<file path="src/rtl/regfile_pkg.sv">
// Shared register-file definitions used by the write-back scheduler, the register file and decode.
package regfile_pkg;

    localparam int REG_ADDR_W = 5;
    localparam int REG_DATA_W = 32;
    localparam int NUM_REGS   = 1 << REG_ADDR_W;

    typedef struct packed {
        logic [REG_ADDR_W-1:0] addr;
        logic [REG_DATA_W-1:0] data;
    } wr_req_t;

endpackage

</file>
<file path="src/rtl/rr_arbiter2.sv">
// Two-way round-robin arbiter; grant is combinational, the last-granted pointer moves only on accept.
module rr_arbiter2 (
    input  logic       clk,
    input  logic       rst_n,
    input  logic [1:0] valid,
    input  logic       accept,
    output logic [1:0] grant
);

    logic r_last;

    always_comb begin
        grant = valid;
        // On a tie the requester not granted last time wins.
        if (valid == 2'b11) begin
            grant = r_last ? 2'b01 : 2'b10;
        end
    end

    // Reset to 1 so requester 0 wins the first tie.
    always_ff @(posedge clk or negedge rst_n) begin
        if (!rst_n) begin
            r_last <= 1'b1;
        end else if (accept) begin
            r_last <= grant[1];
        end
    end

endmodule

</file>
<file path="src/rtl/regfile_wb_sched.sv">
// Write-back port scheduler and per-register pending-write scoreboard for the general-purpose register file.
module regfile_wb_sched
    import regfile_pkg::*;
#(
    parameter int DATA_W = REG_DATA_W,
    parameter int ADDR_W = REG_ADDR_W,
    parameter int CNT_W  = 2
) (
    input  logic              clk,
    input  logic              rst_n,
    input  logic              req0_valid,
    output logic              req0_ready,
    input  logic [ADDR_W-1:0] req0_addr,
    input  logic [DATA_W-1:0] req0_data,
    input  logic              req1_valid,
    output logic              req1_ready,
    input  logic [ADDR_W-1:0] req1_addr,
    input  logic [DATA_W-1:0] req1_data,
    input  logic              issue_valid,
    input  logic [ADDR_W-1:0] issue_addr,
    output logic              issue_ready,
    input  logic [ADDR_W-1:0] a_addr,
    input  logic [ADDR_W-1:0] b_addr,
    output logic              a_hazard,
    output logic              b_hazard,
    output logic              rf_rw,
    output logic [ADDR_W-1:0] rf_d_addr,
    output logic [DATA_W-1:0] rf_data,
    output logic              sb_err
);

    localparam int              NREG    = 1 << ADDR_W;
    localparam logic [CNT_W-1:0] CNT_MAX = '1;

    logic [1:0]        w_grant;
    logic              w_xfer;
    logic [ADDR_W-1:0] w_sel_addr;
    logic [DATA_W-1:0] w_sel_data;
    logic              w_inc;
    logic              w_underflow;

    logic              r_rf_rw_p1;
    logic [ADDR_W-1:0] r_rf_d_addr_p1;
    logic [DATA_W-1:0] r_rf_data_p1;
    logic [CNT_W-1:0]  r_cnt [NREG];
    logic              r_sb_err;

    // Saturating pending-count update; a simultaneous increment and decrement cancel.
    function automatic logic [CNT_W-1:0] cnt_next(
        input logic [CNT_W-1:0] cnt,
        input logic             inc,
        input logic             dec
    );
        logic [CNT_W-1:0] nxt;
        nxt = cnt;
        if (inc && !dec && (cnt != CNT_MAX)) begin
            nxt = cnt + 1'b1;
        end else if (dec && !inc && (cnt != '0)) begin
            nxt = cnt - 1'b1;
        end
        return nxt;
    endfunction

    rr_arbiter2 u_arb (
        .clk    (clk),
        .rst_n  (rst_n),
        .valid  ({req1_valid, req0_valid}),
        .accept (w_xfer),
        .grant  (w_grant)
    );

    assign req0_ready = w_grant[0];
    assign req1_ready = w_grant[1];
    assign w_xfer     = |w_grant;
    assign w_sel_addr = w_grant[1] ? req1_addr : req0_addr;
    assign w_sel_data = w_grant[1] ? req1_data : req0_data;

    assign issue_ready = (r_cnt[issue_addr] != CNT_MAX);
    assign w_inc       = issue_valid && issue_ready;
    assign a_hazard    = (r_cnt[a_addr] != '0);
    assign b_hazard    = (r_cnt[b_addr] != '0);

    // A commit into an empty counter is an error unless an issue to the same register cancels it.
    assign w_underflow = r_rf_rw_p1 && (r_cnt[r_rf_d_addr_p1] == '0) &&
                         !(w_inc && (issue_addr == r_rf_d_addr_p1));

    // ---- stage p1: write-port registers, committed by the register file at the next edge ----
    always_ff @(posedge clk or negedge rst_n) begin
        if (!rst_n) begin
            r_rf_rw_p1     <= 1'b0;
            r_rf_d_addr_p1 <= '0;
            r_rf_data_p1   <= '0;
        end else begin
            r_rf_rw_p1 <= w_xfer;
            if (w_xfer) begin
                r_rf_d_addr_p1 <= w_sel_addr;
                r_rf_data_p1   <= w_sel_data;
            end
        end
    end

    // ---- scoreboard: counters follow issues and the commit of the p1 write ----
    always_ff @(posedge clk or negedge rst_n) begin
        if (!rst_n) begin
            for (int i = 0; i < NREG; i++) begin
                r_cnt[i] <= '0;
            end
            r_sb_err <= 1'b0;
        end else begin
            for (int i = 0; i < NREG; i++) begin
                r_cnt[i] <= cnt_next(r_cnt[i],
                                     w_inc && (issue_addr == ADDR_W'(i)),
                                     r_rf_rw_p1 && (r_rf_d_addr_p1 == ADDR_W'(i)));
            end
            if (w_underflow) begin
                r_sb_err <= 1'b1;
            end
        end
    end

    assign rf_rw     = r_rf_rw_p1;
    assign rf_d_addr = r_rf_d_addr_p1;
    assign rf_data   = r_rf_data_p1;
    assign sb_err    = r_sb_err;

endmodule

</file>
<file path="config.mk">
export PLATFORM = ihp-sg13g2
export DESIGN_NAME = regfile_wb_sched
export DESIGN_NICKNAME = d
export VERILOG_FILES = /design/src/rtl/regfile_pkg.sv /design/src/rtl/rr_arbiter2.sv /design/src/rtl/regfile_wb_sched.sv
export SDC_FILE = /design/constraint.sdc
export NUM_CORES = 1
export LEC_CHECK = 0
export BUFFER_PORTS_ARGS = -buffer_cell sg13g2_buf_2
export CAP_MARGIN = 20
export CELL_PAD_IN_SITES_DETAIL_PLACEMENT = 1
export CELL_PAD_IN_SITES_GLOBAL_PLACEMENT = 2
export CORE_UTILIZATION = 38
export CTS_BUF_LIST = sg13g2_buf_16
export CTS_CLUSTER_SIZE = 7
export DETAILED_ROUTE_END_ITERATION = 10
export GPL_ROUTABILITY_DRIVEN = 1
export PLACE_DENSITY = 0.84
export SLEW_MARGIN = 15
export SYNTH_ARGS = -nofsm -noshare
export SYNTH_HDL_FRONTEND = slang
export SYNTH_HIERARCHICAL = 1
export SYNTH_SLANG_ARGS = --single-unit
</file>
<file path="constraint.sdc">
create_clock -name clk -period 2.05 [get_ports clk]
set_clock_uncertainty 0.2 [all_clocks]
set_input_delay 0.1025 -clock clk [delete_from_list [all_inputs] [get_ports clk]]
set_output_delay 0.1025 -clock clk [all_outputs]
set_load 0.02 [all_outputs]
</file>
<file path="ihp-sg13g2_excerpts/config.mk">
# Some lines of ihp-sg13g2/config.mk
# The design's config.mk overrides what is set with ?=.
export DONT_USE_CELLS += \
sg13g2_lgcp_1 \
sg13g2_sighold \
sg13g2_slgcp_1 \
sg13g2_dfrbp_2
export MIN_ROUTING_LAYER    ?= Metal2
export MAX_ROUTING_LAYER    ?= Metal5
</file>
<file path="ihp-sg13g2_excerpts/tech.lef">
# Some lines of ihp-sg13g2/lef/sg13g2_tech.lef
LAYER Metal2
  TYPE ROUTING ;
  DIRECTION VERTICAL ;
  PITCH 0.48 ;
  WIDTH 0.20 ;
END Metal2
LAYER Metal3
  TYPE ROUTING ;
  DIRECTION HORIZONTAL ;
  PITCH 0.42 ;
  WIDTH 0.20 ;
END Metal3
LAYER Metal4
  TYPE ROUTING ;
  DIRECTION VERTICAL ;
  PITCH 0.48 ;
  WIDTH 0.20 ;
END Metal4
LAYER Metal5
  TYPE ROUTING ;
  DIRECTION HORIZONTAL ;
  PITCH 0.42 ;
  WIDTH 0.20 ;
END Metal5
# Some lines of ihp-sg13g2/lef/sg13g2_stdcell.lef
SITE CoreSite
  CLASS CORE ;
  SIZE 0.48 BY 3.78 ;
END CoreSite
</file>
<file path="ihp-sg13g2_excerpts/setRC.tcl">
# Some lines of ihp-sg13g2/setRC.tcl
# Resistance in kohm and capacitance in pF, per um of wire. Final timing uses extracted values instead.
set_layer_rc -layer Metal2 -resistance 2.53519E-03 -capacitance 1.69121E-04
set_layer_rc -layer Metal3 -resistance 1.54329E-03 -capacitance 1.82832E-04
set_layer_rc -layer Metal4 -resistance 6.31424E-04 -capacitance 1.66454E-04
set_layer_rc -layer Metal5 -resistance 6.84051E-04 -capacitance 8.57431E-05
set_wire_rc -signal -resistance 2.07259E-03 -capacitance 1.73072E-04
set_wire_rc -clock -resistance 2.48603E-03 -capacitance 1.44812E-04
</file>
<file path="ihp-sg13g2_excerpts/cells.lib">
/* An excerpt, not the whole library; the values are those that the flow read. Cells: for some kinds
   of gate, the type with the most total area after synthesis. It also covers part of the worst
   setup path after layout. Delay tables are given for some arcs of that path, cut to the rows and
   columns near its slews and loads. Of an arc's conditions, only those that set its delay on the
   path are kept. The other tables are samples, cut to their first index points. Other cells,
   attributes and tables are omitted. */
/* ihp-sg13g2/lib/sg13g2_stdcell_typ_1p20V_25C.lib */
library (sg13g2_stdcell_typ_1p20V_25C) {
  delay_model : table_lookup;
  capacitive_load_unit (1,pf);
  leakage_power_unit : "1pW";
  time_unit : "1ns";
  voltage_unit : "1V";
  nom_temperature : 25;
  nom_voltage : 1.2;
  operating_conditions (sg13g2_stdcell_typ_1p20V_25C) {
    process : 1;
    temperature : 25;
    voltage : 1.2;
  }
  power_lut_template (POWER_7x7ds1) {
    variable_1 : input_transition_time;
    variable_2 : total_output_net_capacitance;
  }
  lu_table_template (TIMING_DELAY_7x7ds1) {
    variable_1 : input_net_transition;
    variable_2 : total_output_net_capacitance;
  }
  power_lut_template (passive_POWER_7x1ds1) {
    variable_1 : input_transition_time;
  }
  cell (sg13g2_a21oi_1) {
    area : 9.072;
    pin (Y) {
      direction : "output";
      function : "!((A1*A2)+B1)";
      timing () {
        related_pin : "B1";
        timing_sense : negative_unate;
        timing_type : combinational;
        when : "(A1 * !A2)";
        cell_rise (TIMING_DELAY_7x7ds1) {
          index_1 ("0.0186, 0.0966, 0.174");
          index_2 ("0.001, 0.0234, 0.039");
          values ( \
            "0.0442518, 0.177882, 0.26846", \
            "0.0714742, 0.213119, 0.303945", \
            "0.0880628, 0.246723, 0.338496" \
          );
        }
      }
    }
    pin (A1) {
      direction : "input";
      capacitance : 0.00301392;
    }
    pin (A2) {
      direction : "input";
      capacitance : 0.00304949;
    }
    pin (B1) {
      direction : "input";
      capacitance : 0.00287829;
    }
  }
  cell (sg13g2_a21oi_2) {
    area : 14.5152;
    pin (Y) {
      direction : "output";
      function : "!((A1*A2)+B1)";
      timing () {
        related_pin : "B1";
        timing_sense : negative_unate;
        timing_type : combinational;
        when : "(A1 * !A2)";
        cell_rise (TIMING_DELAY_7x7ds1) {
          index_1 ("0.0186, 0.0966");
          index_2 ("0.001, 0.0468");
          values ( \
            "0.0401992, 0.177198", \
            "0.0660543, 0.212434" \
          );
        }
      }
    }
    pin (A1) {
      direction : "input";
      capacitance : 0.00581304;
    }
    pin (A2) {
      direction : "input";
      capacitance : 0.00608028;
    }
    pin (B1) {
      direction : "input";
      capacitance : 0.00564011;
    }
  }
  cell (sg13g2_buf_1) {
    area : 7.2576;
    pin (X) {
      direction : "output";
      function : "A";
      timing () {
        related_pin : "A";
        timing_sense : positive_unate;
        timing_type : combinational;
        cell_rise (TIMING_DELAY_7x7ds1) {
          index_1 ("0.0186, 0.0966, 0.174");
          index_2 ("0.001, 0.0234, 0.039, 0.0648");
          values ( \
            "0.0497009, 0.115315, 0.158891, 0.230819", \
            "0.0829743, 0.149228, 0.192875, 0.26469", \
            "0.103788, 0.170779, 0.214343, 0.286279" \
          );
        }
      }
    }
    pin (A) {
      direction : "input";
      capacitance : 0.00226339;
    }
  }
  cell (sg13g2_buf_2) {
    area : 9.072;
    pin (X) {
      direction : "output";
      function : "A";
      timing () {
        related_pin : "A";
        timing_sense : positive_unate;
        timing_type : combinational;
        cell_rise (TIMING_DELAY_7x7ds1) {
          index_1 ("0.0186, 0.0966, 0.174");
          index_2 ("0.001, 0.0468, 0.078");
          values ( \
            "0.0560683, 0.126202, 0.169967", \
            "0.0935084, 0.164723, 0.20844", \
            "0.117733, 0.190429, 0.234213" \
          );
        }
      }
    }
    pin (A) {
      direction : "input";
      capacitance : 0.00261926;
    }
  }
  cell (sg13g2_dfrbpq_1) {
    area : 48.9888;
    cell_leakage_power : 510.516;
    pin (Q) {
      direction : "output";
      function : "IQ";
    }
    pin (CLK) {
      direction : "input";
      capacitance : 0.00276968;
      internal_power () {
        rise_power (passive_POWER_7x1ds1) {
          index_1 ("0.0186, 0.0966, 0.174");
          values ( \
            "0.0110468, 0.0106605, 0.0106869" \
          );
        }
      }
    }
    pin (D) {
      direction : "input";
      capacitance : 0.00141962;
    }
    pin (RESET_B) {
      direction : "input";
      capacitance : 0.00508666;
    }
    ff (IQ,IQN) {
      clear : "RESET_B'";
      clocked_on : "CLK";
      next_state : "D";
    }
  }
  cell (sg13g2_inv_1) {
    area : 5.4432;
    pin (Y) {
      direction : "output";
      function : "!(A)";
      timing () {
        related_pin : "A";
        timing_sense : negative_unate;
        timing_type : combinational;
        cell_fall (TIMING_DELAY_7x7ds1) {
          index_1 ("0.0186, 0.0966, 0.174");
          index_2 ("0.001, 0.0234");
          values ( \
            "0.0198838, 0.0721482", \
            "0.0396842, 0.11785", \
            "0.0504068, 0.151895" \
          );
        }
      }
    }
    pin (A) {
      direction : "input";
      capacitance : 0.00286745;
    }
  }
  cell (sg13g2_mux4_1) {
    area : 38.1024;
    cell_leakage_power : 464.975;
    pin (X) {
      direction : "output";
      function : "(A0*(!S0*!S1))+(A1*(S0*!S1))+(A2*(!S0*S1))+(A3*(S0*S1))";
      internal_power () {
        related_pin : "S1";
        rise_power (POWER_7x7ds1) {
          index_1 ("0.0186, 0.0966, 0.174");
          index_2 ("0.001, 0.0234");
          values ( \
            "0.00743647, 0.00773567", \
            "0.00772987, 0.00809227", \
            "0.00800182, 0.00827592" \
          );
        }
      }
    }
    pin (A0) {
      direction : "input";
      capacitance : 0.0027824;
    }
    pin (A1) {
      direction : "input";
      capacitance : 0.00275974;
    }
    pin (A2) {
      direction : "input";
      capacitance : 0.00278105;
    }
    pin (A3) {
      direction : "input";
      capacitance : 0.00284281;
    }
    pin (S0) {
      direction : "input";
      capacitance : 0.00824878;
    }
    pin (S1) {
      direction : "input";
      capacitance : 0.00501805;
    }
  }
  cell (sg13g2_nor2_1) {
    area : 7.2576;
    cell_leakage_power : 82.9235;
    pin (Y) {
      direction : "output";
      function : "!(A+B)";
    }
    pin (A) {
      direction : "input";
      capacitance : 0.00304068;
    }
    pin (B) {
      direction : "input";
      capacitance : 0.00291906;
    }
  }
  cell (sg13g2_nor2b_1) {
    area : 9.072;
    pin (Y) {
      direction : "output";
      function : "!(A+!B_N)";
      timing () {
        related_pin : "A";
        timing_sense : negative_unate;
        timing_type : combinational;
        cell_fall (TIMING_DELAY_7x7ds1) {
          index_1 ("0.0966, 0.174");
          index_2 ("0.001, 0.0234");
          values ( \
            "0.0430792, 0.119788", \
            "0.0544813, 0.15415" \
          );
        }
      }
    }
    pin (A) {
      direction : "input";
      capacitance : 0.00292348;
    }
    pin (B_N) {
      direction : "input";
      capacitance : 0.00226593;
    }
  }
  cell (sg13g2_o21ai_1) {
    area : 9.072;
    pin (Y) {
      direction : "output";
      function : "!((A1+A2)*B1)";
      timing () {
        related_pin : "A2";
        timing_sense : negative_unate;
        timing_type : combinational;
        cell_fall (TIMING_DELAY_7x7ds1) {
          index_1 ("0.0186, 0.0966, 0.174");
          index_2 ("0.001, 0.0234, 0.039");
          values ( \
            "0.0393224, 0.133673, 0.19786", \
            "0.0625656, 0.168741, 0.233757", \
            "0.0752713, 0.197652, 0.26575" \
          );
        }
      }
    }
    pin (A1) {
      direction : "input";
      capacitance : 0.00337155;
    }
    pin (A2) {
      direction : "input";
      capacitance : 0.0033406;
    }
    pin (B1) {
      direction : "input";
      capacitance : 0.00320963;
    }
  }
}
</file>
# Word level (Yosys, flattened, before mapping)
# Cells that the tools add are included.
dict set report word_totals {
  reg_bits 104
}
dict set report op_classes {
  n_addsub 64
  magnitude_cmp 4
  n_eq_ne 97
  muxes 80
  bitwise 4
  reduce_logical 331
}
# operator count
set op_table {}
lappend op_table {{logical AND 1 bit} 196}
lappend op_table {{== test 5 bit (second input constant)} 32}
lappend op_table {{2-to-1 mux 2 bit} 74}
lappend op_table {{nonzero test 2 bit} 66}
lappend op_table {{== test 5 x 4 -> 1 bit (second input constant)} 16}
lappend op_table {{inequality test 2 bit (second input constant)} 33}
lappend op_table {{zero test 1 bit} 65}
lappend op_table {{adder 2 x 1 -> 2 bit (second input constant)} 32}
lappend op_table {{subtractor 2 x 1 -> 2 bit (second input constant)} 32}
lappend op_table {{binary-select mux 2 bit (select 5 bit)} 4}
lappend op_table {{== test 5 x 3 -> 1 bit (second input constant)} 8}
lappend op_table {{2-to-1 mux 32 bit} 1}
lappend op_table {{greater-or-equal comparator 6 bit (second input constant)} 4}
lappend op_table {{inverter 5 -> 6 bit} 4}
lappend op_table {{== test 5 x 2 -> 1 bit (second input constant)} 4}
lappend op_table {{== test 5 x 1 -> 1 bit (second input constant)} 2}
lappend op_table {{zero test 5 bit} 2}
lappend op_table {{== test 5 bit} 1}
lappend op_table {{2-to-1 mux 5 bit} 1}
lappend op_table {{== test 2 bit (second input constant)} 1}
lappend op_table {{zero test 2 bit} 1}
lappend op_table {{OR reduction 2 bit} 1}

# Longest topological paths before layout
dict set report depth {
  depth_word 12
  depth_mapped 11
  ltp_nobuf 6
}

# Cells and area by module
# The synthesis kept the hierarchy.
# mod instances cells_each area_each_um2 seq_area_each_um2
set by_module_without_submodules {}
lappend by_module_without_submodules {regfile_wb_sched 1 854 13187.3 5045.8}
lappend by_module_without_submodules {rr_arbiter2 1 8 107.0 49.0}

# Worst setup path after synthesis
# OpenSTA, ideal clock, no wires.
dict set report synth_path {
  path_kind {input -> register}
  startpoint {input port issue_addr[1]}
  endpoint {register r_cnt[0] in the netlist's numbering}
  setup_time_ns 0.127
  arrival_ns 1.181
  slack_ns 0.543
  stages 10
  cell_sequence {buf_8 buf_16 mux4_1 a22oi_1 a22oi_1 buf_4 buf_16 nor4_2 xnor2_1 a22oi_1}
}
dict set report synth_via {
  elab_chain_len 11
  word_cells_on_any_way 15
  cone_classes {2 x eq/ne; 4 x mux; 1 x bitwise; 8 x reduce/logical}
}
# element line_no
set synth_rtl {}
lappend synth_rtl {{start: declaration} regfile_wb_sched.sv:20} ;# input logic [ADDR_W-1:0] issue_addr,
lappend synth_rtl {{inverter 5 -> 6 bit (not written as such)} regfile_wb_sched.sv:78} ;# assign issue_ready = (r_cnt[issue_addr] != CNT_MAX);
lappend synth_rtl {{binary-select mux 2 bit (select 5 bit)} regfile_wb_sched.sv:78}
lappend synth_rtl {{2-to-1 mux 2 bit (not written as such) (2 in a row)} regfile_wb_sched.sv:78}
lappend synth_rtl {{inequality test 2 bit} regfile_wb_sched.sv:78}
lappend synth_rtl {{logical AND 1 bit} regfile_wb_sched.sv:79} ;# assign w_inc = issue_valid && issue_ready;
lappend synth_rtl {{logical AND 1 bit *} regfile_wb_sched.sv:112} ;# w_inc && (issue_addr == ADDR_W'(i)),
lappend synth_rtl {{zero test 1 bit} regfile_wb_sched.sv:58} ;# end else if (dec && !inc && (cnt != '0)) begin
lappend synth_rtl {{logical AND 1 bit (2 in a row)} regfile_wb_sched.sv:58}
lappend synth_rtl {{nonzero test 2 bit (no source line)} --}
lappend synth_rtl {{end signal: indexed assignment} regfile_wb_sched.sv:111} ;# r_cnt[i] <= cnt_next(r_cnt[i],
lappend synth_rtl {{end: declaration} regfile_wb_sched.sv:45} ;# logic [CNT_W-1:0] r_cnt [NREG];
# Mark *: on every way between the ends. The rest lies on a longest branch, timed or not. The select of a mux whose other input is x is not followed.
# A chain may end at the register's enable or synchronous reset.

# Worst setup path in the final report
dict set report layout_path {
  startpoint {input port req0_valid}
  endpoint {register r_rf_data_p1[8] (netlist: rf_data[8])}
}
dict set report layout_via {
  elab_chain_len 3
  word_cells_on_any_way 4
  cone_classes {1 x eq/ne; 2 x mux; 1 x reduce/logical}
}
# element line_no
set layout_rtl {}
lappend layout_rtl {{start: declaration} regfile_wb_sched.sv:11} ;# input logic req0_valid,
lappend layout_rtl {{== test 2 bit} rr_arbiter2.sv:15} ;# if (valid == 2'b11) begin
lappend layout_rtl {{2-to-1 mux 2 bit *} rr_arbiter2.sv:15}
lappend layout_rtl {{2-to-1 mux 32 bit / OR reduction 2 bit (equally long branches)} {regfile_wb_sched.sv:76, regfile_wb_sched.sv:74}}
lappend layout_rtl {{end signal: assignment} regfile_wb_sched.sv:97} ;# r_rf_data_p1 <= w_sel_data;
lappend layout_rtl {{end: declaration} regfile_wb_sched.sv:44} ;# logic [DATA_W-1:0] r_rf_data_p1;
# Mark *: on every way between the ends. The rest lies on a longest branch, timed or not.

# Cells and area after synthesis, for the excerpt's cell types
# lib_cell count total_area_um2
set synth_cell_usage {}
lappend synth_cell_usage {dfrbpq_1 104 5094.8}
lappend synth_cell_usage {mux4_1 42 1600.3}
lappend synth_cell_usage {nor2_1 132 958.0}
lappend synth_cell_usage {o21ai_1 69 626.0}
lappend synth_cell_usage {a21oi_1 64 580.6}
lappend synth_cell_usage {nor2b_1 55 499.0}
lappend synth_cell_usage {buf_1 57 413.7}
lappend synth_cell_usage {inv_1 21 114.3}
lappend synth_cell_usage {buf_2 9 81.6}
lappend synth_cell_usage {{types not in the excerpt (21)} 309 3326.1}
lappend synth_cell_usage {total 862 13294.4}

# Slew, load and delay along the final worst setup path
# Loads are pin plus wire capacitance. Wire resistance can move a delay away from a plain table lookup.
dict set report layout_path_start {
  path_kind {input -> register}
  port_arrival_ns 0.1025
}
# lib_cell arc edge_in_out wire_delay_in_ns in_slew_ns fanout output_load_pF cell_delay_ns
set layout_arcs {}
lappend layout_arcs {dlygate4sd3_1 {A -> X} {rise -> rise} 0.0000 0.0001 1 0.0041 0.3463}
lappend layout_arcs {buf_2 {A -> X} {rise -> rise} 0.0000 0.0385 2 0.0124 0.0831}
lappend layout_arcs {inv_1 {A -> Y} {rise -> fall} 0.0002 0.0364 1 0.0065 0.0386}
lappend layout_arcs {a21oi_2 {B1 -> Y} {fall -> rise} 0.0001 0.0286 7 0.0311 0.1340}
lappend layout_arcs {buf_1 {A -> X} {rise -> rise} 0.0007 0.1497 7 0.0343 0.1942}
lappend layout_arcs {buf_2 {A -> X} {rise -> rise} 0.0005 0.1457 6 0.0274 0.1502}
lappend layout_arcs {buf_1 {A -> X} {rise -> rise} 0.0006 0.0682 4 0.0230 0.1355}
lappend layout_arcs {nor2b_1 {A -> Y} {rise -> fall} 0.0002 0.1004 1 0.0044 0.0556}
lappend layout_arcs {a21oi_1 {B1 -> Y} {fall -> rise} 0.0000 0.0358 1 0.0075 0.0896}
lappend layout_arcs {o21ai_1 {A2 -> Y} {rise -> fall} 0.0001 0.0893 1 0.0078 0.0924}
lappend layout_arcs {dlygate4sd3_1 {A -> X} {fall -> fall} 0.0001 0.0771 1 0.0052 0.4060}
dict set report layout_path_end {
  arrival_ns 1.8305
  required_ns 1.9484
  slack_ns 0.1180
}

==> impl_metrics.tcl <==
set metrics [dict create \
    status "complete, but fails checks" \
    violations "fanout limit" \
    track_usage_pct 9.87 \
    crit_chain "dlygate4sd3_1 > buf_2 > inv_1 > a21oi_2 > buf_1 > buf_2 > buf_1 > nor2b_1 > a21oi_1 > o21ai_1 > dlygate4sd3_1" \
    mostFrequentLayoutCells "buf_2, nor2_1, dfrbpq_1" \
    criticalPathCategory "primary input to flop" \
    htree_num_levels 4 \
    initial_utilization_pct 38.4 \
    start_kind "primary input" \
    period_minus_slack_ns 1.93 \
    syn_avg_cell_area_sq_um 15.4 \
    clk_pin_slew_ns 0.03 \
    hold_path_end "rf_rw" \
    cpPeakStageDelay_ns 0.41 \
    cp_max_fo 7 \
    rr_startpoint "u_arb/r_last" \
    core_sq_mm 0.0346 \
    io_buffers 137 \
    crit_family "buffers and inverters" \
    postLayoutCoreUtil_pct 47.7 \
    die_w_um 222 \
    cts_root_buf "buf_16" \
    layout.nets 1193 \
    slew_viol_final 0 \
    p_leak_nw 1140 \
    fmax_ghz 0.518 \
    drc_errors 0 \
    syn_nets 956 \
    cts_tree "done" \
    critPathBufInv 7 \
    io_pins 138 \
    min_period_over_period_pct 94.2 \
    grt_overflow 0 \
    regToRegSetupSlack_ns 0.27 \
    highest_layer "Metal5" \
    insertion_delay_ns 0.22 \
    grt_start_max_net_pins 17 \
    drv_cap 0 \
    areaGrowthSynthToFinish_pct 24.0 \
    rr_worst_depth 8 \
    fillers 2384 \
    wl_metal2_um 18600 \
    arrival_ns 1.83 \
    ys_seq_area_share_pct 38.3 \
    die_h_um 222 \
    endpoint_kind "flop" \
    syn_area_sq_mm 0.0133 \
    first_pass_iters 5 \
    diodes 0 \
    clk_path_buf_depth 2 \
    synth-seq-cells 104 \
    vias 7307 \
    setup_viol 0 \
    critPathSlowestCell "dlygate4sd3_1" \
    nWellTaps 0 \
    wirelength_um 36800 \
    synth.distinct_cells 30 \
    min_path_type "primary input to flop" \
    holdPathStages 3 \
    cellPowerDensity_mw_per_mm2 444 \
    drive_gt1_share_pct 16.1 \
    required_ns 1.95 \
    via_per_inst 6.61 \
    final_antenna_net_count 0 \
    worstMarginPinSlew_ns 0.415 \
    metal3_length_um 17200 \
    cts_sinks 104 \
    drt-wirelength-per-cell_um 33.3 \
    ir_drop_v 0.00454 \
    cp-startpoint "req0_valid" \
    die_area_sq_mm 0.0493 \
    wl_metal4_um 1020 \
    drt_iter0_drc 449 \
    reg2reg_to "rf_data[8]" \
    antenna_found_initial 0 \
    relSlewSlack_pct 83.4 \
    fanout_violations 1 \
    layout_commonest_cell "buf_2" \
    finalSetupTns_ns 0 \
    ys_warn_count 4 \
    detailed_place_hpwl_um 27400 \
    rsz0062_at_grt "false" \
    min-delay-start "req1_valid" \
    hold_viol_final 0 \
    postSynthCellCount 862 \
    place_congestion 0.614 \
    grt_first_pass_wirelength_um 55700 \
    std_cell_rows 49 \
    grt_pass1_vias 7718 \
    cts_inserted_buffers 17 \
]
## power breakdown
part,total (W),switching [W],internal [W]
clock,0.00185,0.000641,0.00121
sequential,0.00362,0.000340,0.00328
combinational,0.00184,0.000924,0.000920
## worst min-delay path, delay by kind of cell
| family | cells | cell delay (ns) |
|---|---|---|
| buffers and inverters | 1 | 0.07 |
| AND/OR/NAND/NOR | 2 | 0.24 |
## flip-flops by register name, indices dropped and copies added (netlist names)
name	count
r_cnt	64
rf_d_addr	5
rf_data	32
rf_rw	1
sb_err	1
u_arb/r_last	1
## cell type report
cell class | instances | area, sq um | area share, %
repair buffers | 294 | 3140 | 19.1
clock buffers | 17 | 771 | 4.68
clock inverters | 8 | 43.5 | 0.264
multi-input cells | 661 | 7320 | 44.4
inverters | 21 | 114 | 0.693
flip-flops and latches | 104 | 5090 | 30.9
## routing by layer
metal / track usage [%] / up-vias
Metal1: - / 3612
Metal2: 23.4 / 3514
Metal3: 16.6 / 177
Metal4: 0.169 / 4
Metal5: 0 / -
## metrics by stage
| step | cell area (sq um) | power (W) | hold slack (ns) | std cells | setup WS (ns) |
|---|---|---|---|---|---|
| 2_1_floorplan | 13300 | 0.00468 | -0.00193 | 862 | 0.543 |
| 6_report | 16500 | 0.00731 | 0.0337 | 1105 | 0.118 |
| 3_5_place_dp | 14400 | 0.00526 | 0.0730 | 1002 | 0.163 |
| 3_3_place_gp | 14400 | 0.00522 | 0.0684 | 1002 | 0.195 |
| 4_1_cts | 16500 | 0.00729 | 0.0162 | 1105 | 0.0931 |
| 5_1_grt | 16500 | 0.00761 | 0.0326 | 1105 | 0.00928 |
## cells in the mapped netlist, drive strengths merged
| cell type | number | area, sq um |
|---|---|---|
| nor2 | 135 | 991 |
| dfrbpq | 104 | 5090 |
| nand2 | 80 | 581 |
| buf | 76 | 773 |
| o21ai | 69 | 626 |
| a21oi | 64 | 581 |
| nor2b | 55 | 499 |
| nor3 | 43 | 390 |
| mux4 | 42 | 1600 |
| a22oi | 41 | 445 |
| nand3b | 24 | 305 |
| inv | 21 | 114 |
| nor4 | 21 | 250 |
| xor2 | 19 | 276 |
| or2 | 13 | 118 |
| xnor2 | 12 | 174 |
| and2 | 10 | 90.7 |
| nand2b | 8 | 72.6 |
| nand3 | 8 | 72.6 |
| or3 | 8 | 102 |
| mux2 | 5 | 90.7 |
| nand4 | 2 | 21.8 |
| and3 | 1 | 12.7 |
| and4 | 1 | 14.5 |
## cells by family after synthesis
group / share of synthesized area, %
buffers and inverters: 6.67
AOI/OAI and AO/OA: 12.4
and+or+nand+nor: 26.5
xor gates and xnor gates: 3.38
DFF: 38.3
muxes: 12.7
## what timing repair did
action | in CTS | in global routing
setup buffers | 0 | 0
setup endpoints to repair | 0 | 10
resized for setup | 0 | 1
hold buffers | 78 | 0
hold endpoints to repair | 44 | 0
## worst max path at each step
stage,end,slack (ns),cells after the start
after floorplan,r_cnt[0],0.54,10
after global placement,r_cnt[48],0.19,9
after detailed placement,r_cnt[48],0.16,9
after CTS,rf_data[12],0.09,11
after global routing,rf_data[8],0.009,11
final,rf_data[8],0.12,11
(Power assumes the default switching activity.)
